<file path="src/rtl/mystic_main_mem_tx.sv">
// UART memory-dump transmitter: sends a 4-byte sync header, then len_i bytes read from main memory, as 8N1 frames.
// Latency: the first start bit appears the cycle after start_i; the transfer lasts (4+len)*10*baud_div cycles, then done_o pulses once.
// Backpressure: none. Frames run back-to-back; start_i is ignored while busy_o=1 and during the done cycle.
//
// Ports:
//   clk_i, rst_i           clock, synchronous active-high reset
//   start_i                1-cycle start pulse (base_addr_i/len_i sampled with it)
//   baud_div               clk cycles per bit, 0 treated as 1, sampled per frame
//   mem_addr_o/mem_re_o    read port, data returns on mem_din_i one cycle later
//   tx_o                   serial output, idle high
//   disable_core_n         low while the transfer runs
//   busy_o, done_o         transfer in progress / 1-cycle completion pulse
module mystic_main_mem_tx #(
    parameter logic [31:0] HEADER = 32'hABCD1234,
    parameter int          ADDR_W = 18
) (
    input  logic              clk_i,
    input  logic              rst_i,
    input  logic              start_i,
    input  logic [ADDR_W-1:0] base_addr_i,
    input  logic [ADDR_W-1:0] len_i,
    input  logic [15:0]       baud_div,
    input  logic [7:0]        mem_din_i,
    output logic [ADDR_W-1:0] mem_addr_o,
    output logic              mem_re_o,
    output logic              tx_o,
    output logic              disable_core_n,
    output logic              busy_o,
    output logic              done_o
);

    localparam logic [1:0] S_IDLE = 2'd0;
    localparam logic [1:0] S_HDR  = 2'd1;
    localparam logic [1:0] S_DATA = 2'd2;
    localparam logic [1:0] S_DONE = 2'd3;

    localparam logic [ADDR_W:0] CNT_ONE = {{ADDR_W{1'b0}}, 1'b1};
    localparam logic [ADDR_W:0] CNT_TWO = {{(ADDR_W-1){1'b0}}, 2'b10};

    logic [1:0]        state_q, state_d;
    logic [1:0]        hdr_idx_q, hdr_idx_d;
    logic [ADDR_W:0]   byte_cnt_q, byte_cnt_d;   // index of the data byte on the wire
    logic [ADDR_W-1:0] base_q, base_d;
    logic [ADDR_W-1:0] len_q, len_d;
    logic [15:0]       div_q, div_d;             // bit period latched at frame start
    logic [15:0]       baud_cnt_q, baud_cnt_d;
    logic [3:0]        bit_idx_q, bit_idx_d;     // 0 = start bit, 9 = stop bit
    logic [8:0]        shift_q, shift_d;         // {stop, data} still to be sent
    logic              tx_q, tx_d;
    logic [7:0]        pre_q, pre_d;             // prefetched next data byte
    logic              re_q, re_d;
    logic              re_dly_q, re_dly_d;
    logic [ADDR_W-1:0] addr_q, addr_d;

    logic              frame_end;
    logic              load;
    logic [7:0]        load_byte;
    logic              issue_rd;
    logic [ADDR_W:0]   rd_idx;
    logic [15:0]       eff_div;
    logic [ADDR_W:0]   len_ext;
    logic [ADDR_W:0]   cnt_p1;
    logic [ADDR_W:0]   cnt_p2;
    logic [1:0]        hdr_nxt;

    function automatic logic [7:0] hdr_byte(input logic [1:0] idx);
        logic [7:0] b;
        case (idx)
            2'd0:    b = HEADER[31:24];
            2'd1:    b = HEADER[23:16];
            2'd2:    b = HEADER[15:8];
            default: b = HEADER[7:0];
        endcase
        return b;
    endfunction

    assign eff_div   = (baud_div == 16'd0) ? 16'd1 : baud_div;
    assign len_ext   = {1'b0, len_q};
    assign cnt_p1    = byte_cnt_q + CNT_ONE;
    assign cnt_p2    = byte_cnt_q + CNT_TWO;
    assign hdr_nxt   = hdr_idx_q + 2'd1;
    assign frame_end = (baud_cnt_q == 16'd0) && (bit_idx_q == 4'd9);

    // Frame sequencing and prefetch scheduling
    always_comb begin
        state_d    = state_q;
        hdr_idx_d  = hdr_idx_q;
        byte_cnt_d = byte_cnt_q;
        base_d     = base_q;
        len_d      = len_q;
        load       = 1'b0;
        load_byte  = 8'h00;
        issue_rd   = 1'b0;
        rd_idx     = '0;

        case (state_q)
            S_IDLE: begin
                if (start_i) begin
                    base_d     = base_addr_i;
                    len_d      = len_i;
                    byte_cnt_d = '0;
                    hdr_idx_d  = 2'd0;
                    state_d    = S_HDR;
                    load       = 1'b1;
                    load_byte  = hdr_byte(2'd0);
                end
            end
            S_HDR: begin
                if (frame_end) begin
                    if (hdr_idx_q != 2'd3) begin
                        hdr_idx_d = hdr_nxt;
                        load      = 1'b1;
                        load_byte = hdr_byte(hdr_nxt);
                        // Fetch byte 0 while the last header byte is on the wire
                        if (hdr_nxt == 2'd3 && len_q != '0) begin
                            issue_rd = 1'b1;
                            rd_idx   = '0;
                        end
                    end else if (len_q == '0) begin
                        state_d = S_DONE;
                    end else begin
                        state_d    = S_DATA;
                        byte_cnt_d = '0;
                        load       = 1'b1;
                        load_byte  = pre_q;
                        if (len_ext > CNT_ONE) begin
                            issue_rd = 1'b1;
                            rd_idx   = CNT_ONE;
                        end
                    end
                end
            end
            S_DATA: begin
                if (frame_end) begin
                    if (cnt_p1 == len_ext) begin
                        state_d = S_DONE;
                    end else begin
                        byte_cnt_d = cnt_p1;
                        load       = 1'b1;
                        load_byte  = pre_q;
                        if (cnt_p2 < len_ext) begin
                            issue_rd = 1'b1;
                            rd_idx   = cnt_p2;
                        end
                    end
                end
            end
            default: begin
                state_d = S_IDLE;
            end
        endcase
    end

    // Bit serializer and memory read port
    always_comb begin
        tx_d       = tx_q;
        shift_d    = shift_q;
        bit_idx_d  = bit_idx_q;
        baud_cnt_d = baud_cnt_q;
        div_d      = div_q;
        re_d       = 1'b0;
        re_dly_d   = re_q;
        addr_d     = addr_q;
        pre_d      = pre_q;

        if (re_dly_q) begin
            pre_d = mem_din_i;
        end
        if (issue_rd) begin
            re_d   = 1'b1;
            addr_d = base_q + rd_idx[ADDR_W-1:0];
        end

        if (load) begin
            tx_d       = 1'b0;
            shift_d    = {1'b1, load_byte};
            bit_idx_d  = 4'd0;
            div_d      = eff_div;
            baud_cnt_d = eff_div - 16'd1;
        end else if (state_q == S_HDR || state_q == S_DATA) begin
            if (frame_end) begin
                tx_d = 1'b1;    // last stop bit done, line returns to idle
            end else if (baud_cnt_q == 16'd0) begin
                tx_d       = shift_q[0];
                shift_d    = {1'b1, shift_q[8:1]};
                bit_idx_d  = bit_idx_q + 4'd1;
                baud_cnt_d = div_q - 16'd1;
            end else begin
                baud_cnt_d = baud_cnt_q - 16'd1;
            end
        end else begin
            tx_d = 1'b1;
        end
    end

    always_ff @(posedge clk_i) begin
        if (rst_i) begin
            state_q    <= S_IDLE;
            hdr_idx_q  <= 2'd0;
            byte_cnt_q <= '0;
            base_q     <= '0;
            len_q      <= '0;
            div_q      <= 16'd1;
            baud_cnt_q <= 16'd0;
            bit_idx_q  <= 4'd0;
            shift_q    <= 9'h1FF;
            tx_q       <= 1'b1;
            pre_q      <= 8'h00;
            re_q       <= 1'b0;
            re_dly_q   <= 1'b0;
            addr_q     <= '0;
        end else begin
            state_q    <= state_d;
            hdr_idx_q  <= hdr_idx_d;
            byte_cnt_q <= byte_cnt_d;
            base_q     <= base_d;
            len_q      <= len_d;
            div_q      <= div_d;
            baud_cnt_q <= baud_cnt_d;
            bit_idx_q  <= bit_idx_d;
            shift_q    <= shift_d;
            tx_q       <= tx_d;
            pre_q      <= pre_d;
            re_q       <= re_d;
            re_dly_q   <= re_dly_d;
            addr_q     <= addr_d;
        end
    end

    assign tx_o           = tx_q;
    assign mem_re_o       = re_q;
    assign mem_addr_o     = addr_q;
    assign busy_o         = (state_q == S_HDR) || (state_q == S_DATA);
    assign disable_core_n = ~busy_o;
    assign done_o         = (state_q == S_DONE);

endmodule

</file>
<file path="config.mk">
export PLATFORM = ihp-sg13g2
export DESIGN_NAME = mystic_main_mem_tx
export DESIGN_NICKNAME = d
export VERILOG_FILES = /design/src/rtl/mystic_main_mem_tx.sv
export SDC_FILE = /design/constraint.sdc
export NUM_CORES = 1
export LEC_CHECK = 0
export BUFFER_PORTS_ARGS = -buffer_cell sg13g2_buf_2
export CORE_MARGIN = 20
export CORE_UTILIZATION = 55
export DETAILED_ROUTE_END_ITERATION = 10
export PLACE_DENSITY = 0.87
export SETUP_SLACK_MARGIN = 0.5
export SYNTH_ARGS = -nofsm -noshare
export SYNTH_HDL_FRONTEND = slang
export SYNTH_SLANG_ARGS = --single-unit
</file>
<file path="constraint.sdc">
create_clock -name clk_i -period 3.9 [get_ports clk_i]
set_input_delay 0.195 -clock clk_i [delete_from_list [all_inputs] [get_ports clk_i]]
set_output_delay 0.195 -clock clk_i [all_outputs]
set_load 0.01 [all_outputs]
</file>
Yosys cells after proc, flatten, opt, wreduce, memory -nomap -nowiden
Cells that the tools add are included.

Bitwise logic cells: 2. Add/sub/neg operators: 8. Multiplexer cells: 64. Order comparisons: 2. Equality and inequality tests: 19. Reduce and logical (&&, ||, !) cells: 21.

Operator list (number): $mux W19 (6); $mux W16 (5); $mux W8 (10); $pmux W19 S3 (1); $mux W18 (3); $pmux W8 S3 (2); $sub A16 B1 Y16 const B (3); $pmux W18 S2 (1); $logic_not A16 Y1 (2); $mux W1 (24); $add A19 B1 Y19 const B (1); $add A19 B2 Y19 const B (1); $eq A19 B18 Y1 (1); $lt A19 B18 Y1 (1); $add A18 B18 Y18 (1); $gt A18 B1 Y1 const B (1); $logic_not A18 Y1 (1); $ne A2 B2 Y1 const B (9); $reduce_bool A18 Y1 (1); $mux W2 (8); $eq A2 B2 Y1 const B (4); $reduce_and A7 Y1 (1); $pmux W2 S3 (1); $reduce_and A3 Y1 (2); 19 further kinds (26).

Input port bits: 63. Flip-flop bits (word level): 132. Output and inout bits: 23. Word-level logic and storage cells: 130.

Longest topological paths before layout
Word-level depth: 8. Gate-level depth with buffers: 26. Mapped depth without buffers: 19.

Worst setup path after synthesis
OpenSTA, ideal clock, no wires.

Kind: register to register. Start point: register byte_cnt_q[2]. End point: register addr_q[17] (netlist: mem_addr_o[17]). Path buffers: 5. Stages on the path, launching flop included: 25. Arrival: 2844 ps. Library setup time: 126 ps. Required time: 3774 ps. Slack: 930 ps. Clock period less this slack: 2970 ps. Cells stage by stage: dfrbpq_1 buf_8 nand4_1 buf_4 buf_16 nor4_2 nand3b_1 a22oi_1 nor2_1 a21o_1 a21o_1 buf_8 o21ai_1 nand4_1 a21oi_1 a221oi_1 buf_4 or3_1 a22oi_1 a22oi_1 nor4_2 a221oi_1 o21ai_1 nand3_1 a21oi_1.

Word-level cells in the longest chain between the ends: 7. Elaborated cells on any way between the ends: 13. Those cells by class: add/sub (3); order compare (1); eq/ne (1); mux (8).

RTL lines: start: declaration (line 42) `logic [ADDR_W:0] byte_cnt_q, byte_cnt_d;`; start signal: assignment (line 215) `byte_cnt_q <= byte_cnt_d;`; $add A19 B2 Y19 (line 80) `assign cnt_p2 = byte_cnt_q + CNT_TWO;`; $lt A19 B18 Y1 (line 141) `if (cnt_p2 < len_ext) begin`; $mux W18 (line 141); $mux W18 (line 135) `if (cnt_p1 == len_ext) begin`; $mux W18 (line 134) `if (frame_end) begin`; $pmux W18 S2 (line 96) `case (state_q)`; $add A18 B18 Y18 (line 171) `addr_d = base_q + rd_idx[ADDR_W-1:0];`; end signal: assignment (line 226) `addr_q <= addr_d;`; end: declaration (line 53) `logic [ADDR_W-1:0] addr_q, addr_d;`.

Several ways; a longest one is shown, not always the timed one. A chain may end at the register's enable or synchronous reset.

Worst setup path after layout
Start point: register byte_cnt_q[2]. End point: register addr_q[16] (netlist: mem_addr_o[16]).

Same word-level chain as after synthesis.

==> reports/qor.csv <==
metric,value,unit
final_cell_mix,"nand2_1, a21oi_1, buf_1, tiehi, dfrbpq_1",
rsz0062_at_grt,true,
die_h,220,microns
io_pins,86,
finalPower,4060,uW
drt_iter0_drc,901,
worstSetupPathType,reg2reg,
grt_max_degree,17,
grt_use_metal3,16.0,%
io_buffers,85,
register_area,6480,sq um
drive_above_1_share,12.7,%
totalWireLength,41900,microns
drt_pass1_iterations,4,
placed_cell_area,19200,sq um
row_count,46,
cp.arrival,3.61,ns
worstReg2RegEnd,mem_addr_o[16],
multi_input_area,10200,sq um
crit_required,4.16,ns
outcome,"finished, violations left",
cap_violations,0,
final_max_slew_viol_count,0,
hpwl,30200,microns
num_tap_cells,0,
p_per_area,182,nW/um^2
fin_cells,1720,
initial_core_util,57.1,%
p_leak,0.707,uW
endpoint,mem_addr_o[16],
synth_cells,1342,
die-area,48500,sq um
fin_crit_sh,86.0,%
hold_viol,0,
busiest_layer,Metal2,
worst_slew_pin_slew,0.421,ns
worstPathMaxFanout,6,
htree_levels,5,
max-slew-margin-rel,83.2,%
core_area,31300,sq um
finalSetupTns,0,ns
numCtsBuffers,49,
syn_area_per_cell,13.3,sq um
vdd.ir_drop.worst,8750,uV
drv_fanout,1,
reg2reg_depth,26,
finalSetupViolCount,0,
cts_tree,built,
fmax,298,MHz
synthDistinctLibCells,37,
clock_latency,0.38,ns
ant_nets,0,
synthFlopType,dfrbpq_1,
r2r_start,byte_cnt_q[2],
cts_max_path_buffers,3,
period_minus_slack,3.35,ns
area_growth,25.3,%
cp-start-kind,flip-flop,
grt_antenna_before_repair,0,
first_global_vias,10000,
dp_cells,1532,
n_antenna_cell,0,
place_congestion,0.570,
grt_pass1_wl,63600,microns
grt_use_total,11.0,%
cts_root_buffer,buf_8,
numClockSinks,132,
num_vias,10800,
synth_seq_area_share,36.2,%
grtUsagemetal2,28.9,%
mappedNetlistArea,17900,sq um
fin_area,22400,sq um
violations,max-fanout violations,
ys_ff_latch,132,
nets,1781,
fill_cells,1431,
layout_commonest_cell,nand2_1,
clock-skew-final,0.0169,ns
die_width,220,microns
grt_util_metal4,0.439,%
wire_per_inst,24.4,microns
rrSetupSlack,0.55,ns
cts.clk_slew.worst_paths,0.03,ns
critPathLaunch,byte_cnt_q[2],
drc,0,
endpoint_kind,flip-flop,
overflow,0,
synth_warnings,1,
vias_per_cell,6.30,
hold_class,in2reg,
per-stage QoR:
stage	setup WS (ns)	utilization [%]	hold slack [ns]
5_1_grt	0.381	71.5	0.00639
3_5_place_dp	0.197	61.3	0.282
2_1_floorplan	0.930	-	0.274
6_report	0.548	71.5	0.0217
4_1_cts	0.491	68.9	0.000493
3_3_place_gp	0.425	61.3	0.280
critical path, stage by stage, from the launching register on:
cell and delay (ns):
dfrbpq_1 0.21, nand4_1 0.11, buf_2 0.11, buf_4 0.10, nor3_2 0.15, buf_2 0.14, mux2_1 0.18, a221oi_1 0.21
and2_1 0.14, o21ai_1 0.06, buf_2 0.11, buf_1 0.08, nand4_1 0.04, a22oi_1 0.13, a21o_1 0.19, a22oi_1 0.10
a221oi_1 0.09, buf_2 0.12, or3_1 0.15, a22oi_1 0.11, a22oi_1 0.11, nor4_2 0.17, buf_2 0.13, o21ai_1 0.08
a21oi_1 0.09, nand3b_1 0.08, a21oi_1 0.06
cells by family after synthesis:
family	synth area share (%)
buf+inv	7.36
flops	36.2
compound gates	19.5
xor+xnor	7.48
simple gates	28.7
mux	0.711
other cells	0.0406
cell usage after synthesis (4+ instances only):
cell | instances | share of area (%)
a21o_1 | 21 | 1.5
a21oi_1 | 186 | 9.4
a221oi_1 | 19 | 1.5
a22oi_1 | 32 | 1.9
and2_1 | 17 | 0.86
and3_1 | 12 | 0.85
and4_1 | 9 | 0.73
buf_1 | 95 | 3.9
buf_2 | 12 | 0.61
buf_4 | 8 | 0.65
buf_8 | 5 | 0.66
dfrbpq_1 | 132 | 36
inv_1 | 42 | 1.3
mux2_1 | 7 | 0.71
nand2_1 | 187 | 7.6
nand2b_1 | 39 | 2.0
nand3_1 | 51 | 2.6
nand3b_1 | 14 | 1.0
nand4_1 | 19 | 1.2
nor2_1 | 122 | 5.0
nor2b_1 | 29 | 1.5
nor3_1 | 30 | 1.5
nor4_1 | 17 | 1.0
nor4_2 | 4 | 0.49
o21ai_1 | 98 | 5.0
or2_1 | 21 | 1.1
or3_1 | 5 | 0.36
or4_1 | 8 | 0.65
xnor2_1 | 64 | 5.2
xor2_1 | 28 | 2.3
power breakdown:
part	internal [uW]	total [uW]	switching (uW)
Clock	1220	1730	513
Combinational	165	381	216
Sequential	1900	1950	45.4
Total	3290	4060	774
metal layers:
| layer | wire length [microns] | vias up |
|---|---|---|
| Metal5 | 17 | - |
| Metal4 | 3700 | 6 |
| Metal1 | - | 5317 |
| Metal2 | 21600 | 4843 |
| Metal3 | 16600 | 666 |
what timing repair did:
item | CTS | global route
hold buffers | 37 | 6
gates resized for setup | 15 | 54
setup buffers | 22 | 70
hold endpoints to repair | 37 | 6
setup endpoints to repair | 11 | 46
pin swaps | 12 | 46
worst min path at each step:
stage                    start          to  cells after the start  slack, ns
5_1_grt           mem_din_i[4]    pre_q[4]                      3      0.006
3_3_place_gp          mem_re_o    re_dly_q                      1       0.28
2_1_floorplan        div_q[15]   div_q[15]                      2       0.27
6_report              len_i[3]    len_q[3]                      3       0.02
4_1_cts        base_addr_i[14]  base_q[14]                      3     0.0005
3_5_place_dp          mem_re_o    re_dly_q                      1       0.28
flip-flops by register name (all words and copies together), names as in the netlist:
name        cells
shift_q         8
byte_cnt_q     19
pre_q           8
bit_idx_q       4
state_q         2
div_q          16
hdr_idx_q       2
baud_cnt_q     16
base_q         18
mem_addr_o     18
len_q          18
tx_o            1
re_dly_q        1
mem_re_o        1
area by class of cell:
class | count | area share (%)
clock buffers | 49 | 6.72
clock inverters | 4 | 0.0973
inverters | 43 | 1.05
multi-input cells | 1045 | 45.7
flip-flops and latches | 132 | 29.0
tie cells | 132 | 4.28
repair buffers | 315 | 13.2
(Power assumes the default switching activity.)
